==> src/rtl/fetch_unit_if.sv <==
// IF/ID output bundle between the fetch stage and decode.
//   if_valid    : IF/ID register holds an instruction (fetch -> decode)
//   if_ready    : decode accepts the instruction this cycle (decode -> fetch)
//   if_instr    : registered instruction
//   if_pc       : byte address of if_instr
//   if_pc_plus4 : if_pc + 4, wrapping at the address width (link value)
// Handshake: a transfer happens on a rising edge where if_valid and if_ready
// are both 1. While if_valid is 1 and if_ready is 0, if_instr, if_pc and
// if_pc_plus4 hold. if_valid may drop without a transfer only on a flush
// (redirect, misaligned redirect, or reset).
interface fetch_unit_if #(
  parameter int INS_ADDRESS = 9,
  parameter int INS_W       = 32
);
  logic                   if_valid;
  logic                   if_ready;
  logic [INS_W-1:0]       if_instr;
  logic [INS_ADDRESS-1:0] if_pc;
  logic [INS_ADDRESS-1:0] if_pc_plus4;

  modport master (
    output if_valid, if_instr, if_pc, if_pc_plus4,
    input  if_ready
  );

  modport slave (
    input  if_valid, if_instr, if_pc, if_pc_plus4,
    output if_ready
  );
endinterface

==> src/rtl/fetch_unit.sv <==
// Instruction-fetch stage. Owns the PC, drives the instruction-memory read
// address (memory data returns in the same cycle) and registers instruction
// plus PC into the IF/ID output register toward decode.
// Ports:
//   clk, rst_n      : clock, asynchronous active-low reset
//   imem_ra         : read address to instruction memory (the PC register)
//   imem_rd         : instruction returned for imem_ra in the same cycle
//   redirect_valid  : taken branch/jal/jalr from execute this cycle
//   redirect_pc     : redirect target byte address
//   halt_req        : stop fetching
//   fetch_err       : sticky misaligned-redirect error
//   dbg_state       : current FSM state (RUN=0, HALT=1, ERR=2)
//   ifid            : IF/ID output bundle (master side)
module fetch_unit #(
  parameter int                     INS_ADDRESS = 9,
  parameter int                     INS_W       = 32,
  parameter logic [INS_ADDRESS-1:0] RESET_PC    = '0
) (
  input  logic                   clk,
  input  logic                   rst_n,
  output logic [INS_ADDRESS-1:0] imem_ra,
  input  logic [INS_W-1:0]       imem_rd,
  input  logic                   redirect_valid,
  input  logic [INS_ADDRESS-1:0] redirect_pc,
  input  logic                   halt_req,
  output logic                   fetch_err,
  output logic [1:0]             dbg_state,
  fetch_unit_if.master           ifid
);

  typedef enum logic [1:0] {
    RUN  = 2'd0,
    HALT = 2'd1,
    ERR  = 2'd2
  } state_t;

  state_t                 state, state_n;
  logic [INS_ADDRESS-1:0] pc, pc_n, pc_plus4;
  logic                   valid_q, valid_n;
  logic                   err_q, err_n;
  logic                   capture;
  logic                   load;
  logic [INS_W-1:0]       instr_q;
  logic [INS_ADDRESS-1:0] opc_q, opc_plus4_q;

  assign pc_plus4 = pc + INS_ADDRESS'(4);
  // The output register can take a new word when empty or being drained.
  assign load     = !valid_q || ifid.if_ready;

  always_ff @(posedge clk or negedge rst_n) begin
    if (!rst_n) begin
      state       <= RUN;
      pc          <= RESET_PC;
      valid_q     <= 1'b0;
      err_q       <= 1'b0;
      instr_q     <= '0;
      opc_q       <= '0;
      opc_plus4_q <= '0;
    end else begin
      state   <= state_n;
      pc      <= pc_n;
      valid_q <= valid_n;
      err_q   <= err_n;
      if (capture) begin
        instr_q     <= imem_rd;
        opc_q       <= pc;
        opc_plus4_q <= pc_plus4;
      end
    end
  end

  always_comb begin
    state_n = state;
    pc_n    = pc;
    valid_n = valid_q;
    err_n   = err_q;
    capture = 1'b0;
    case (state)
      RUN, HALT: begin
        if (redirect_valid) begin
          // Any redirect flushes the wrong-path word, accepted or not.
          valid_n = 1'b0;
          if (redirect_pc[1:0] != 2'b00) begin
            state_n = ERR;
            err_n   = 1'b1;
          end else begin
            state_n = RUN;
            pc_n    = redirect_pc;
          end
        end else if (state == HALT) begin
          if (ifid.if_ready) valid_n = 1'b0;
        end else if (halt_req) begin
          // Entering HALT: no capture; a pending word drains normally.
          state_n = HALT;
          if (ifid.if_ready) valid_n = 1'b0;
        end else if (load) begin
          capture = 1'b1;
          valid_n = 1'b1;
          pc_n    = pc_plus4;
        end
      end
      ERR: begin
        valid_n = 1'b0;
        err_n   = 1'b1;
      end
      default: begin
        state_n = ERR;
        valid_n = 1'b0;
        err_n   = 1'b1;
      end
    endcase
  end

  assign imem_ra          = pc;
  assign fetch_err        = err_q;
  assign dbg_state        = state;
  assign ifid.if_valid    = valid_q;
  assign ifid.if_instr    = instr_q;
  assign ifid.if_pc       = opc_q;
  assign ifid.if_pc_plus4 = opc_plus4_q;

endmodule

==> src/flat_wrapper.sv <==
// flat-port wrapper written by rule: the top's interface ports become plain ports
module fetch_unit_flat 
#(
  parameter int                     INS_ADDRESS = 9,
  parameter int                     INS_W       = 32,
  parameter logic [INS_ADDRESS-1:0] RESET_PC    = '0
)
  (clk, rst_n, imem_ra, imem_rd, redirect_valid, redirect_pc, halt_req, fetch_err, dbg_state, ifid_if_valid, ifid_if_instr, ifid_if_pc, ifid_if_pc_plus4, ifid_if_ready);
  fetch_unit_if #(.INS_ADDRESS(INS_ADDRESS), .INS_W(INS_W)) ifid_i ();
  input  logic clk;
  input  logic rst_n;
  output logic [INS_ADDRESS-1:0] imem_ra;
  input  logic [INS_W-1:0] imem_rd;
  input  logic redirect_valid;
  input  logic [INS_ADDRESS-1:0] redirect_pc;
  input  logic halt_req;
  output logic fetch_err;
  output logic [1:0] dbg_state;
  output wire logic [$bits(ifid_i.if_valid)-1:0] ifid_if_valid;
  output wire logic [$bits(ifid_i.if_instr)-1:0] ifid_if_instr;
  output wire logic [$bits(ifid_i.if_pc)-1:0] ifid_if_pc;
  output wire logic [$bits(ifid_i.if_pc_plus4)-1:0] ifid_if_pc_plus4;
  input wire logic [$bits(ifid_i.if_ready)-1:0] ifid_if_ready;
  assign ifid_if_valid = ifid_i.if_valid;
  assign ifid_if_instr = ifid_i.if_instr;
  assign ifid_if_pc = ifid_i.if_pc;
  assign ifid_if_pc_plus4 = ifid_i.if_pc_plus4;
  assign ifid_i.if_ready = ifid_if_ready;
  fetch_unit #(.INS_ADDRESS(INS_ADDRESS), .INS_W(INS_W), .RESET_PC(RESET_PC)) u_core (.clk(clk), .rst_n(rst_n), .imem_ra(imem_ra), .imem_rd(imem_rd), .redirect_valid(redirect_valid), .redirect_pc(redirect_pc), .halt_req(halt_req), .fetch_err(fetch_err), .dbg_state(dbg_state), .ifid(ifid_i));
endmodule
==> config.mk <==
export PLATFORM = asap7
export DESIGN_NAME = fetch_unit_flat
export DESIGN_NICKNAME = d
export VERILOG_FILES = /design/src/rtl/fetch_unit_if.sv /design/src/rtl/fetch_unit.sv /design/src/flat_wrapper.sv
export SDC_FILE = /design/constraint.sdc
export NUM_CORES = 1
export LEC_CHECK = 0
export BUFFER_PORTS_ARGS = -buffer_cell BUFx2_ASAP7_75t_R
export CORE_ASPECT_RATIO = 0.7
export CORE_UTILIZATION = 35
export CORNER = TC
export DETAILED_ROUTE_END_ITERATION = 10
export SYNTH_ARGS = -nofsm -noshare
export SYNTH_HDL_FRONTEND = slang
export SYNTH_SLANG_ARGS = --single-unit
==> constraint.sdc <==
# times in ps, capacitances in fF
create_clock -name clk -period 320 [get_ports clk]
set_input_delay 32 -clock clk [delete_from_list [all_inputs] [get_ports clk]]
set_output_delay 32 -clock clk [all_outputs]
set_load 2 [all_outputs]
* Yosys cells after proc, flatten, opt, wreduce, memory -nomap -nowiden
Index checks and enable logic that the tools add are counted.
** Storage, ports and cells
- Latch bits :: 0
- Memory bits (read-only) :: 0
- Output and inout bits :: 63
- Memories :: 0
- RAM bits :: 0
- Flip-flop bits (word level) :: 63
- Word-level logic and storage cells :: 52
** Cells by class
- Shift-type cells :: 0
- $add $sub $neg :: 1
- Div/mod/pow operators :: 0
- Bitwise operators :: 1
- Reduce and logical (&&, ||, !) cells :: 9
- Multiplexer cells :: 24
- Multipliers :: 0
- Magnitude comparators :: 0
- Equality and inequality tests :: 10
** Operators with widths (count)
- $mux 9 :: 5
- $mux 1 :: 14
- $add 9x3->9 const B :: 1
- $mux 2 :: 4
- $ne 2x2->1 const B :: 4
- $ne 3x3->1 const B :: 2
- $ne 5x3->1 const B :: 1
- $reduce_and 5->1 :: 1
- $pmux 2 s2 :: 1
- $reduce_bool 2->1 :: 2
- $reduce_and 3->1 :: 1
- $eq 2x1->1 const B :: 1
- $eq 2x2->1 const B :: 1
- $logic_not 2->1 :: 1
- $ne 2x1->1 const B :: 1
- $reduce_and 2->1 :: 1
- $reduce_or 2->1 :: 1
- $logic_not 1->1 :: 1
- $logic_or 1x1->1 :: 1
- $not 1->1 :: 1

* Depth between registers and ports, before layout
Gate-level depths: netlist of the first run.
- Depth in word-level cells :: 7
- Depth in mapped cells :: 5
- Depth with buffers taken out :: 4

* Worst setup path after synthesis of the first run
No wires, ideal clock.
- Path type :: flip-flop to flip-flop
- From :: register u_core.valid_q, in the netlist u_core.ifid.if_valid
- To :: register u_core.instr_q[20], in the netlist u_core.ifid.if_instr[20]
- Setup time :: 18.8 ps
- Path slack :: 95.1 ps
- Cell stages (with the launch flop) :: 6
- Period minus slack after synthesis :: 224.9 ps
- Buffers on the path :: 1
- Required time :: 301.2 ps
- Data arrival time :: 206.0 ps
- Cells stage by stage :: DFFASRHQNx1 OR2x2 AND5x2 BUFx3 AND2x2 AO21x2
** Between the ends
- Longest elaborated chain between the ends :: 7
** RTL lines
- from (decl) :: RTL line fetch_unit.sv:39 : logic valid_q, valid_n;
- from (signal assigned) :: RTL line fetch_unit.sv:62 : valid_q <= valid_n;
- $logic_not 1->1 :: RTL line fetch_unit.sv:48 : assign load = !valid_q || ifid.if_ready;
- $logic_or 1x1->1 :: RTL line fetch_unit.sv:48
- $mux 1 :: RTL line fetch_unit.sv:96 : end else if (load) begin
- $mux 1 :: RTL line fetch_unit.sv:92 : end else if (halt_req) begin
- $mux 1 :: RTL line fetch_unit.sv:90 : end else if (state == HALT) begin
- $mux 1 :: RTL line fetch_unit.sv:80 : if (redirect_valid) begin
- $mux 1 :: RTL line fetch_unit.sv:78 : case (state)
- to (signal assigned) :: RTL line fetch_unit.sv:65 : instr_q <= imem_rd;
- to (decl) :: RTL line fetch_unit.sv:43 : logic [INS_W-1:0] instr_q;
Every way passes these cells.
A chain may end at the register's enable or synchronous reset.

* Final worst setup path of the first run
- From :: register u_core.valid_q, in the netlist u_core.ifid.if_valid
- To :: register u_core.instr_q[14], in the netlist u_core.ifid.if_instr[14]
Same word-level chain as after synthesis.

==> impl_metrics.py, run 1 <==
metrics = {
    "synthesis": {
        "synth_ff_type": "DFFASRHQNx1",
        "yosysSeqAreaShare_pct": 54.67,
        "synth_area_um2": 42.30,
        "ys_types": 30,
        "syn_inst": 288,
        "avgSynthCellArea_um2": 0.1469,
        "synth_seq_cells": 61,
        "synthArstFlopShare_pct": 100.0,
        "yosysWarnings": 1,
    },
    "routing": {
        "firstDrtPassIters": 2,
        "ant_nets": 0,
        "vias": 3106,
        "wl_per_cell_um": 1.714,
        "drc": 0,
        "first_iter_violations": 55,
        "drt-total-wl_um": 912,
        "drt-vias-per-instance": 5.838,
    },
    "final_layout": {
        "drive_gt1_share_pct": 50.21,
        "final_common_cell": "BUFx2",
        "final_nets": 508,
        "fin_area_um2": 56.38,
        "area_growth_pct": 33.30,
        "layout_common_cells": "BUFx2 (113), INVx1 (63), DFFASRHQNx1 (61), TIEHIx1 (61), AND2x2 (40)",
        "n_antenna_cell": 0,
    },
    "sta": {
        "timing.final.ws_setup_ps": 41.83,
        "maxSlewViolCount": 0,
        "period_share_pct": 86.93,
        "maxSlewHeadroom_pct": 56.66,
        "hold_viol_final": 0,
        "fin_crit_ps": 278.2,
        "fmax_mhz": 3595,
        "skew_ps": 3.298,
        "finalSetupTns_ps": 0,
        "setup_viol": 0,
        "max_slew.worst_pin.slew_ps": 138.7,
        "rsz0062_at_grt": "false",
    },
    "placement": {
        "dpl.hpwl_um": 686,
        "io_buffers": 108,
        "dp_slack_ps": 50.97,
        "gp_congestion": 0.5877,
        "placed_area_um2": 54.02,
    },
    "floorplan": {
        "dieArea_um2": 169.5,
        "die_width_um": 15.14,
        "fp.coreArea_um2": 116.4,
        "initial_core_util_pct": 36.33,
        "die_y_um": 11.20,
        "rows": 33,
        "ios": 109,
    },
    "cts": {
        "clk_latency_ps": 61,
        "cts_buffers": 9,
        "cts_tree": "done",
        "cts.sinks": 61,
        "post_cts_resized": 0,
        "root_buffer": "BUFx4",
        "cts_max_level": 3,
        "clockBufferDepth": 2,
        "path_clk_slew_ps": 21,
    },
    "worst_setup_path": {
        "slowest_stage": "DFFASRHQNx1",
        "critPathRequiredTime_ps": 363,
        "slowest_delay_ps": 69,
        "crit_path_start_kind": "flop",
        "cp-end-kind": "flop",
        "crit_fanout": 34,
        "crit_arrival_ps": 321,
        "path_cells": "OR2x2, AND5x2, BUFx6f, AND2x2, AO21x2",
        "crit_type": "flop to flop",
    },
    "power": {
        "p_leak_nw": 50.18,
        "power_density_nw_per_um2": 6187,
        "max-vdd-ir-drop_v": 0.002035,
    },
    "global_routing": {
        "grt_pass1_vias": 2879,
        "grt_max_degree": 35,
        "grt_pass1_wl_um": 1424,
        "grt_overflow": 0,
        "grt_usage_pct": 6.770,
    },
    "min_path": {
        "hp-class": "input port to async pin",
    },
    "status": {
        "status": "finished clean",
    },
    "job": {
        "cap_violations": 0,
    },
}
-- where the power goes --
part	switching, mW	internal, mW	total (mW)
combinational	0.0148	0.00978	0.0246
clock	0.0803	0.114	0.195
sequential	0	0.130	0.130
total	0.0951	0.254	0.349
-- cell usage after synthesis, drive strengths merged, types with 3 or more instances --
library cell / number / area share, %
DFFASRHQN: 61 / 55
OAI22: 4 / 1.4
NAND2: 10 / 2.1
OA21: 12 / 2.9
XNOR2: 4 / 1.5
BUF: 16 / 3.3
AND2: 40 / 8.3
AND3: 6 / 1.2
NOR2: 8 / 1.7
OR2: 3 / 0.62
AO21: 40 / 9.4
AO22: 5 / 1.7
INV: 65 / 6.8
-- sequential cells by signal, indices dropped and copies added, names as in the netlist --
name,count
u_core.dbg_state,2
u_core.ifid.if_instr,32
u_core.ifid.if_valid,1
u_core.ifid.if_pc,7
u_core.ifid.if_pc_plus4,9
u_core.imem_ra,9
u_core.fetch_err,1
-- metrics by stage --
stage               total power [mW]  util (%)  std cells  hold WS, ps
global route                  0.3614     48.42        532       0.2236
floorplan                     0.1418         -        348        10.84
detailed placement            0.1573     46.39        512        57.87
global placement              0.1574     46.39        512        58.21
finish                        0.3488     48.42        532        1.567
CTS                           0.3518     48.30        530     0.003199
-- path summary, 6_finish.rpt --
path                                      start                    endpoint  slack [ps]  cells past startpoint
max                        u_core.ifid.if_valid    u_core.ifid.if_instr[14]          42                      5
min                                       rst_n     u_core.ifid.if_instr[8]           2                      2
max reg2reg                u_core.ifid.if_valid    u_core.ifid.if_instr[14]          42                      5
min reg2reg                u_core.ifid.if_pc[2]        u_core.ifid.if_pc[2]          57                      1
max in group asynchronous                 rst_n  u_core.ifid.if_pc_plus4[3]         215                      3
min in group clk                       halt_req         u_core.dbg_state[0]           5                      2
-- metal layers --
metal	global-route usage (%)	routed length, µm
M2	16.22	384
M3	11.37	373
M4	3.669	112
M5	2.376	41
M6	0	0
M7	0	0
-- layout make-up --
type | instances | area (µm²)
tie | 61 | 2.668
clock inverter | 1 | 0.08748
clock buffer | 14 | 1.910
tap | 66 | 1.925
sequential | 61 | 23.12
multi-input combinational | 145 | 14.86
inverter | 65 | 2.872
timing repair buffer | 119 | 8.938
fill | 635 | 60.06
-- critical path, delay by kind of cell, from the launching register on --
kind | cells | cell delay, ps
buffers and inverters | 1 | 41
and+or+nand+nor | 3 | 124
DFF | 1 | 69
AOI/OAI and AO/OA | 1 | 16
-- kinds of logic (layout without fill, tap and decap cells) --
logic type	Yosys count	in the layout	share of synthesized area, %
and+or+nand+nor	72	72	15.58
xor gates and xnor gates	4	4	1.517
other	1	61	0.1034
AOI/OAI and AO/OA	69	69	18.03
DFF	61	61	54.67
buffers and inverters	81	199	10.10
-- what timing repair did --
action                                 4_1_cts  5_1_grt
endpoints found under the hold margin       30        2
setup buffers                                0        0
hold buffers                                 3        2
No activity file was read; power rests on OpenSTA's default activity.
==> inputs of run 2 (changes only) <==
- clock period: 320 -> 343 ps (I/O delays scaled with it)
==> run 2 against run 1 <==
Net effect:
- utilization is 0.34 points lower
- design area is 0.70% lower
- setup slack better by 20 ps
==> impl_metrics.py, run 2 (synthesized netlist as in run 1, its figures left out) <==
metrics = {
    "cts": {
        "cts.sinks": 61,
        "clockBufferDepth": 2,
        "path_clk_slew_ps": 20,
        "clk_latency_ps": 60,
        "cts_max_level": 3,
        "cts_tree": "done",
        "root_buffer": "BUFx4",
        "cts_buffers": 9,
        "post_cts_resized": 0,
    },
    "final_layout": {
        "n_antenna_cell": 0,
        "largest_reg_flops": 32,
        "layout_common_cells": "BUFx2 (111), INVx1 (63), DFFASRHQNx1 (61), TIEHIx1 (61), AND2x2 (40)",
        "area_growth_pct": 32.37,
        "final_common_cell": "BUFx2",
        "final_nets": 505,
        "fin_area_um2": 55.99,
        "drive_gt1_share_pct": 49.89,
    },
    "worst_setup_path": {
        "crit_fanout": 34,
        "critPathTopFamily": "simple AND/OR/NAND/NOR gates",
        "slowest_delay_ps": 70,
        "crit_arrival_ps": 324,
        "worst-path-stages": 5,
        "crit_path_start_kind": "flop",
        "reg2reg_depth": 5,
        "cp-end-kind": "flop",
        "slowest_stage": "AND5x2",
        "crit_buf_inv": 1,
        "path_cells": "OR2x2, AND5x2, BUFx6f, AND2x2, AO21x2",
        "crit_type": "flop to flop",
        "critPathRequiredTime_ps": 386,
    },
    "sta": {
        "maxSlewHeadroom_pct": 54.72,
        "fmax_mhz": 3556,
        "skew_ps": 3.354,
        "maxSlewViolCount": 0,
        "setup_viol": 0,
        "fin_crit_ps": 281.2,
        "hold_viol_final": 0,
        "rsz0062_at_grt": "false",
        "holdWs_ps": 5.835,
        "finalSetupTns_ps": 0,
        "max_slew.worst_pin.slew_ps": 144.9,
        "period_share_pct": 81.99,
    },
    "routing": {
        "wl_m4_um": 131,
        "dr_wl_m3_um": 375,
        "vias": 3103,
        "wl_m2_um": 383,
        "firstDrtPassIters": 2,
        "wl_per_cell_um": 1.762,
        "drc": 0,
        "drt-vias-per-instance": 5.866,
        "routed.top_layer": "M5",
        "ant_nets": 0,
        "first_iter_violations": 74,
        "drt-total-wl_um": 932,
    },
    "floorplan": {
        "ios": 109,
        "initial_core_util_pct": 36.33,
        "dieArea_um2": 169.5,
        "die_y_um": 11.20,
        "rows": 33,
        "fp.coreArea_um2": 116.4,
        "die_width_um": 15.14,
    },
    "power": {
        "netSwitchingPower_uw": 88.67,
        "clkPwrFrac_pct": 53.9,
        "max-vdd-ir-drop_v": 0.002173,
        "p_leak_nw": 49.55,
        "power_frac_seq_pct": 38.8,
        "combPwrFrac_pct": 7.3,
        "power_uw": 311.6,
        "netSwitchingFraction_pct": 28.45,
        "intPower_uw": 222.9,
        "power_density_nw_per_um2": 5566,
    },
    "placement": {
        "dpl.hpwl_um": 686.3,
        "placed_area_um2": 53.93,
        "gp_congestion": 0.5749,
        "io_buffers": 108,
    },
    "min_path": {
        "hold_depth": 3,
        "hp-class": "input port to flop",
    },
    "global_routing": {
        "grt_pass1_vias": 2981,
        "grt_usage_pct": 6.958,
        "grt_overflow": 0,
        "grt_max_degree": 39,
        "grt_pass1_wl_um": 1483,
    },
    "status": {
        "status": "finished clean",
    },
    "job": {
        "cap_violations": 0,
    },
}
==> run 2: changes by cell type in the layout (fill, tap and decap cells not counted), sizes merged <==
cell	before	now
INV	66	67
BUF	133	129
==> run 2: cell type report <==
class / instances / area, µm²
well taps: 66 / 1.925
clock inverters: 2 / 0.1604
clock buffers: 13 / 1.677
repair buffers: 116 / 8.704
inverters: 65 / 2.872
fillers: 623 / 60.45
multi-input cells: 145 / 14.86
tie cells: 61 / 2.668
flip-flops and latches: 61 / 23.12
==> run 2: per-layer routing <==
layer  vias up  global-route usage, %
M3         223                  11.29
M6           0                      0
M5           0                  2.376
M4          54                  4.113
M2        1660                  16.86
M1        1166                      -
M7           -                      0
==> run 2: what timing repair did <==
item                      CTS  global route
setup buffers               0             0
hold endpoints to repair   32             0
hold buffers                3             0
==> run 2: path summary, 6_finish.rpt <==
check	from	endpoint	slack, ps
worst max register to register	u_core.ifid.if_valid	u_core.ifid.if_instr[0]	62
worst min-delay path	redirect_valid	u_core.dbg_state[1]	6
worst min register to register	u_core.ifid.if_pc[2]	u_core.ifid.if_pc[2]	58
max in group asynchronous	rst_n	u_core.imem_ra[8]	231
min in group asynchronous	rst_n	u_core.ifid.if_instr[8]	9
worst max-delay path	u_core.ifid.if_valid	u_core.ifid.if_instr[0]	62
==> run 2: stage by stage <==
stage / setup slack [ps] / std cells / util [%]
5_1_grt: 52.37 / 529 / 48.08
2_1_floorplan: 118.1 / 348 / -
3_3_place_gp: 73.02 / 511 / 46.32
3_5_place_dp: 70.38 / 511 / 46.32
4_1_cts: 65.96 / 529 / 48.08
6_report: 61.77 / 529 / 48.08
==> run 2: worst register-to-register path: cells and delay by family, from the launching register on <==
kind | cells | stage delay (ps)
buf+inv | 1 | 48
simple gates | 3 | 133
compound gates | 1 | 16
flops | 1 | 66
==> run 2: power groups by stage <==
stage / combinational (mW) / clock [mW] / sequential, mW
3_5_place_dp: 0.0220 / 0 / 0.125
4_1_cts: 0.0226 / 0.171 / 0.121
6_report: 0.0226 / 0.168 / 0.121
5_1_grt: 0.0243 / 0.178 / 0.121
3_3_place_gp: 0.0221 / 0 / 0.125
2_1_floorplan: 0.00753 / 0 / 0.125
==> inputs of run 3 (changes only) <==
- ABC_AREA: default -> 1
- clock period: 343 -> 260 ps (I/O delays scaled with it)
==> run 3 against run 2 <==
Net effect:
- synthesized cell count grew 5.9%
- first-iteration DRC count fell by 20%
- critical path depth grew 2
- critical endpoint is now u_core.ifid.if_pc_plus4[8]
- worst hold slack improved by 0.25 ps
- utilization up 2.4 points
- sequential share of layout area decreased by 2.3 points
- largest cell class unchanged
- non-clock buffer count up 44
==> impl_metrics.py, run 3 <==
metrics = {
    "power": {
        "max-vdd-ir-drop_v": 0.003344,
        "power_density_nw_per_um2": 11880,
        "p_leak_nw": 43.78,
        "power_uw": 704.4,
    },
    "synthesis": {
        "ys_types": 21,
        "synthArstFlopShare_pct": 100.0,
        "synth_most_common_cell": "INVx1",
        "synth_area_um2": 42.79,
        "synth_ff_type": "DFFASRHQNx1",
        "synth_comb_area_leader": "simple AND/OR/NAND/NOR gates",
        "synth_fa_ha_area_share_pct": 0,
        "synth_seq_cells": 61,
        "yosysWarnings": 1,
        "yosysSeqAreaShare_pct": 54.04,
        "syn_inst": 305,
        "synth_simple_gate_area_share_pct": 17.27,
        "synth-xor-area-share_pct": 1.124,
        "synth_common_cells": "INVx1 (66), DFFASRHQNx1 (61), AO21x1 (46)",
        "synth-compound-area-share_pct": 16.29,
        "avgSynthCellArea_um2": 0.1403,
        "synthTopCellsByArea": "DFFASRHQNx1 (54%), AO21x1 (9.4%), INVx1 (6.7%)",
        "yosys.area.top_type_share_pct": 54.04,
        "synth_area_leader_cell": "DFFASRHQNx1",
    },
    "final_layout": {
        "multi_input_area_um2": 14.84,
        "drive_gt1_share_pct": 37.57,
        "largest_reg_flops": 32,
        "area_growth_pct": 38.54,
        "layout_common_cells": "BUFx2 (147), INVx1 (66), DFFASRHQNx1 (61), TIEHIx1 (61), AO21x1 (46)",
        "fill_cells": 643,
        "final_nets": 561,
        "seq_area_um2": 23.12,
        "final_common_cell": "BUFx2",
        "n_antenna_cell": 0,
    },
    "status": {
        "status": "finished clean",
    },
    "cts": {
        "cts.sinks": 61,
        "cts_max_level": 3,
        "path_clk_slew_ps": 20,
        "root_buffer": "BUFx4",
        "cts_setup_buffers": 0,
        "cts_tree": "done",
        "post_cts_resized": 0,
        "clk_latency_ps": 61,
        "cts_buffers": 9,
        "clockBufferDepth": 2,
    },
    "min_path": {
        "hp-class": "input port to flop",
    },
    "global_routing": {
        "grt_pass1_vias": 3270,
        "grt_usage_pct": 7.301,
        "grt_max_degree": 40,
        "grt_pass1_wl_um": 1561,
        "grt_overflow": 0,
    },
    "worst_setup_path": {
        "slowest_stage": "DFFASRHQNx1",
        "crit_type": "flop to flop",
        "r2r_slack_ps": 16,
        "crit_arrival_ps": 285,
        "crit_path_start_kind": "flop",
        "crit_fanout": 21,
        "path_common_cell": "OAI21x1",
        "path_cells": "INVx3, OAI21x1, NOR2x2, NAND2x2, BUFx3, NAND2x1, OAI21x1",
        "cp-end-kind": "flop",
        "critPathRequiredTime_ps": 302,
        "slowest_delay_ps": 67,
    },
    "job": {
        "cap_violations": 0,
    },
    "sta": {
        "max_slew.worst_pin.slew_ps": 87.10,
        "holdWs_ps": 6.088,
        "rsz0062_at_grt": "false",
        "finalSetupTns_ps": 0,
        "setup_viol": 0,
        "fin_crit_ps": 243.6,
        "maxSlewHeadroom_pct": 72.78,
        "hold_viol_final": 0,
        "period_share_pct": 93.70,
        "maxSlewViolCount": 0,
        "skew_ps": 3.533,
        "fmax_mhz": 4105,
    },
    "placement": {
        "dpl.hpwl_um": 724.8,
        "io_buffers": 108,
        "gp_congestion": 0.5624,
    },
    "floorplan": {
        "rows": 33,
        "dieArea_um2": 171.2,
        "fp.coreArea_um2": 117.4,
        "initial_core_util_pct": 36.45,
        "ios": 109,
        "die_y_um": 11.25,
        "die_width_um": 15.22,
    },
    "routing": {
        "drt-total-wl_um": 974,
        "vias": 3358,
        "first_iter_violations": 59,
        "ant_nets": 0,
        "firstDrtPassIters": 3,
        "drt-vias-per-instance": 5.740,
        "drc": 0,
        "wl_per_cell_um": 1.665,
    },
}
==> run 3: layout make-up <==
cell class / instances / share of cell area (%)
clock buffers: 12 / 2.435
clock inverters: 3 / 0.3935
inverters: 67 / 4.993
multi-input cells: 155 / 25.04
flip-flops and latches: 61 / 39.01
well taps: 66 / 3.246
tie cells: 61 / 4.501
repair buffers: 160 / 20.39
==> run 3: metal layers <==
| layer | GRT usage, % | vias to the layer above | routed length, µm |
|---|---|---|---|
| M7 | 0 | - | 0 |
| M6 | 0 | 0 | 0 |
| M5 | 2.702 | 0 | 48 |
| M4 | 3.927 | 54 | 112 |
| M3 | 12.15 | 197 | 396 |
| M2 | 17.55 | 1813 | 417 |
| M1 | - | 1294 | - |
==> run 3: repair_timing <==
item	4_1_cts	5_1_grt
endpoints found under the setup margin	0	0
hold endpoints to repair	99	0
hold buffers	39	0
==> run 3: kinds of logic after synthesis <==
logic type | Yosys count
DFF | 61
other | 1
and+or+nand+nor | 80
xor gates and xnor gates | 3
AOI/OAI and AO/OA | 72
buffers and inverters | 88
==> run 3: critical path, delay by kind of cell, from the launching register on <==
kind            cells  cell delay (ps)
flops               1               67
compound gates      2               37
buf+inv             2               54
simple gates        3               58
==> run 3: final timing paths <==
kind,to,cells after the start,start
min in group asynchronous,u_core.imem_ra[4],4,rst_n
worst min-delay path,u_core.dbg_state[0],3,halt_req
worst max-delay path,u_core.ifid.if_pc_plus4[8],7,u_core.dbg_state[1]
worst max register to register,u_core.ifid.if_pc_plus4[8],7,u_core.dbg_state[1]
worst min register to register,u_core.fetch_err,1,u_core.fetch_err
max in group asynchronous,u_core.ifid.if_instr[29],4,rst_n
==> run 3: power breakdown <==
| group | internal, mW | switching [mW] |
|---|---|---|
| registers | 0.249 | 0.0212 |
| logic | 0.104 | 0.125 |
| clock network | 0.105 | 0.0991 |
==> run 3: metrics by stage <==
step	util, %	instance area, µm²	setup WS (ps)	std cells
floorplan	-	45.42	12.47	365
global placement	46.65	54.76	18.05	531
detailed placement	46.65	54.76	15.61	531
CTS	50.50	59.28	15.92	585
global route	50.50	59.28	6.913	585
finish	50.50	59.28	16.39	585
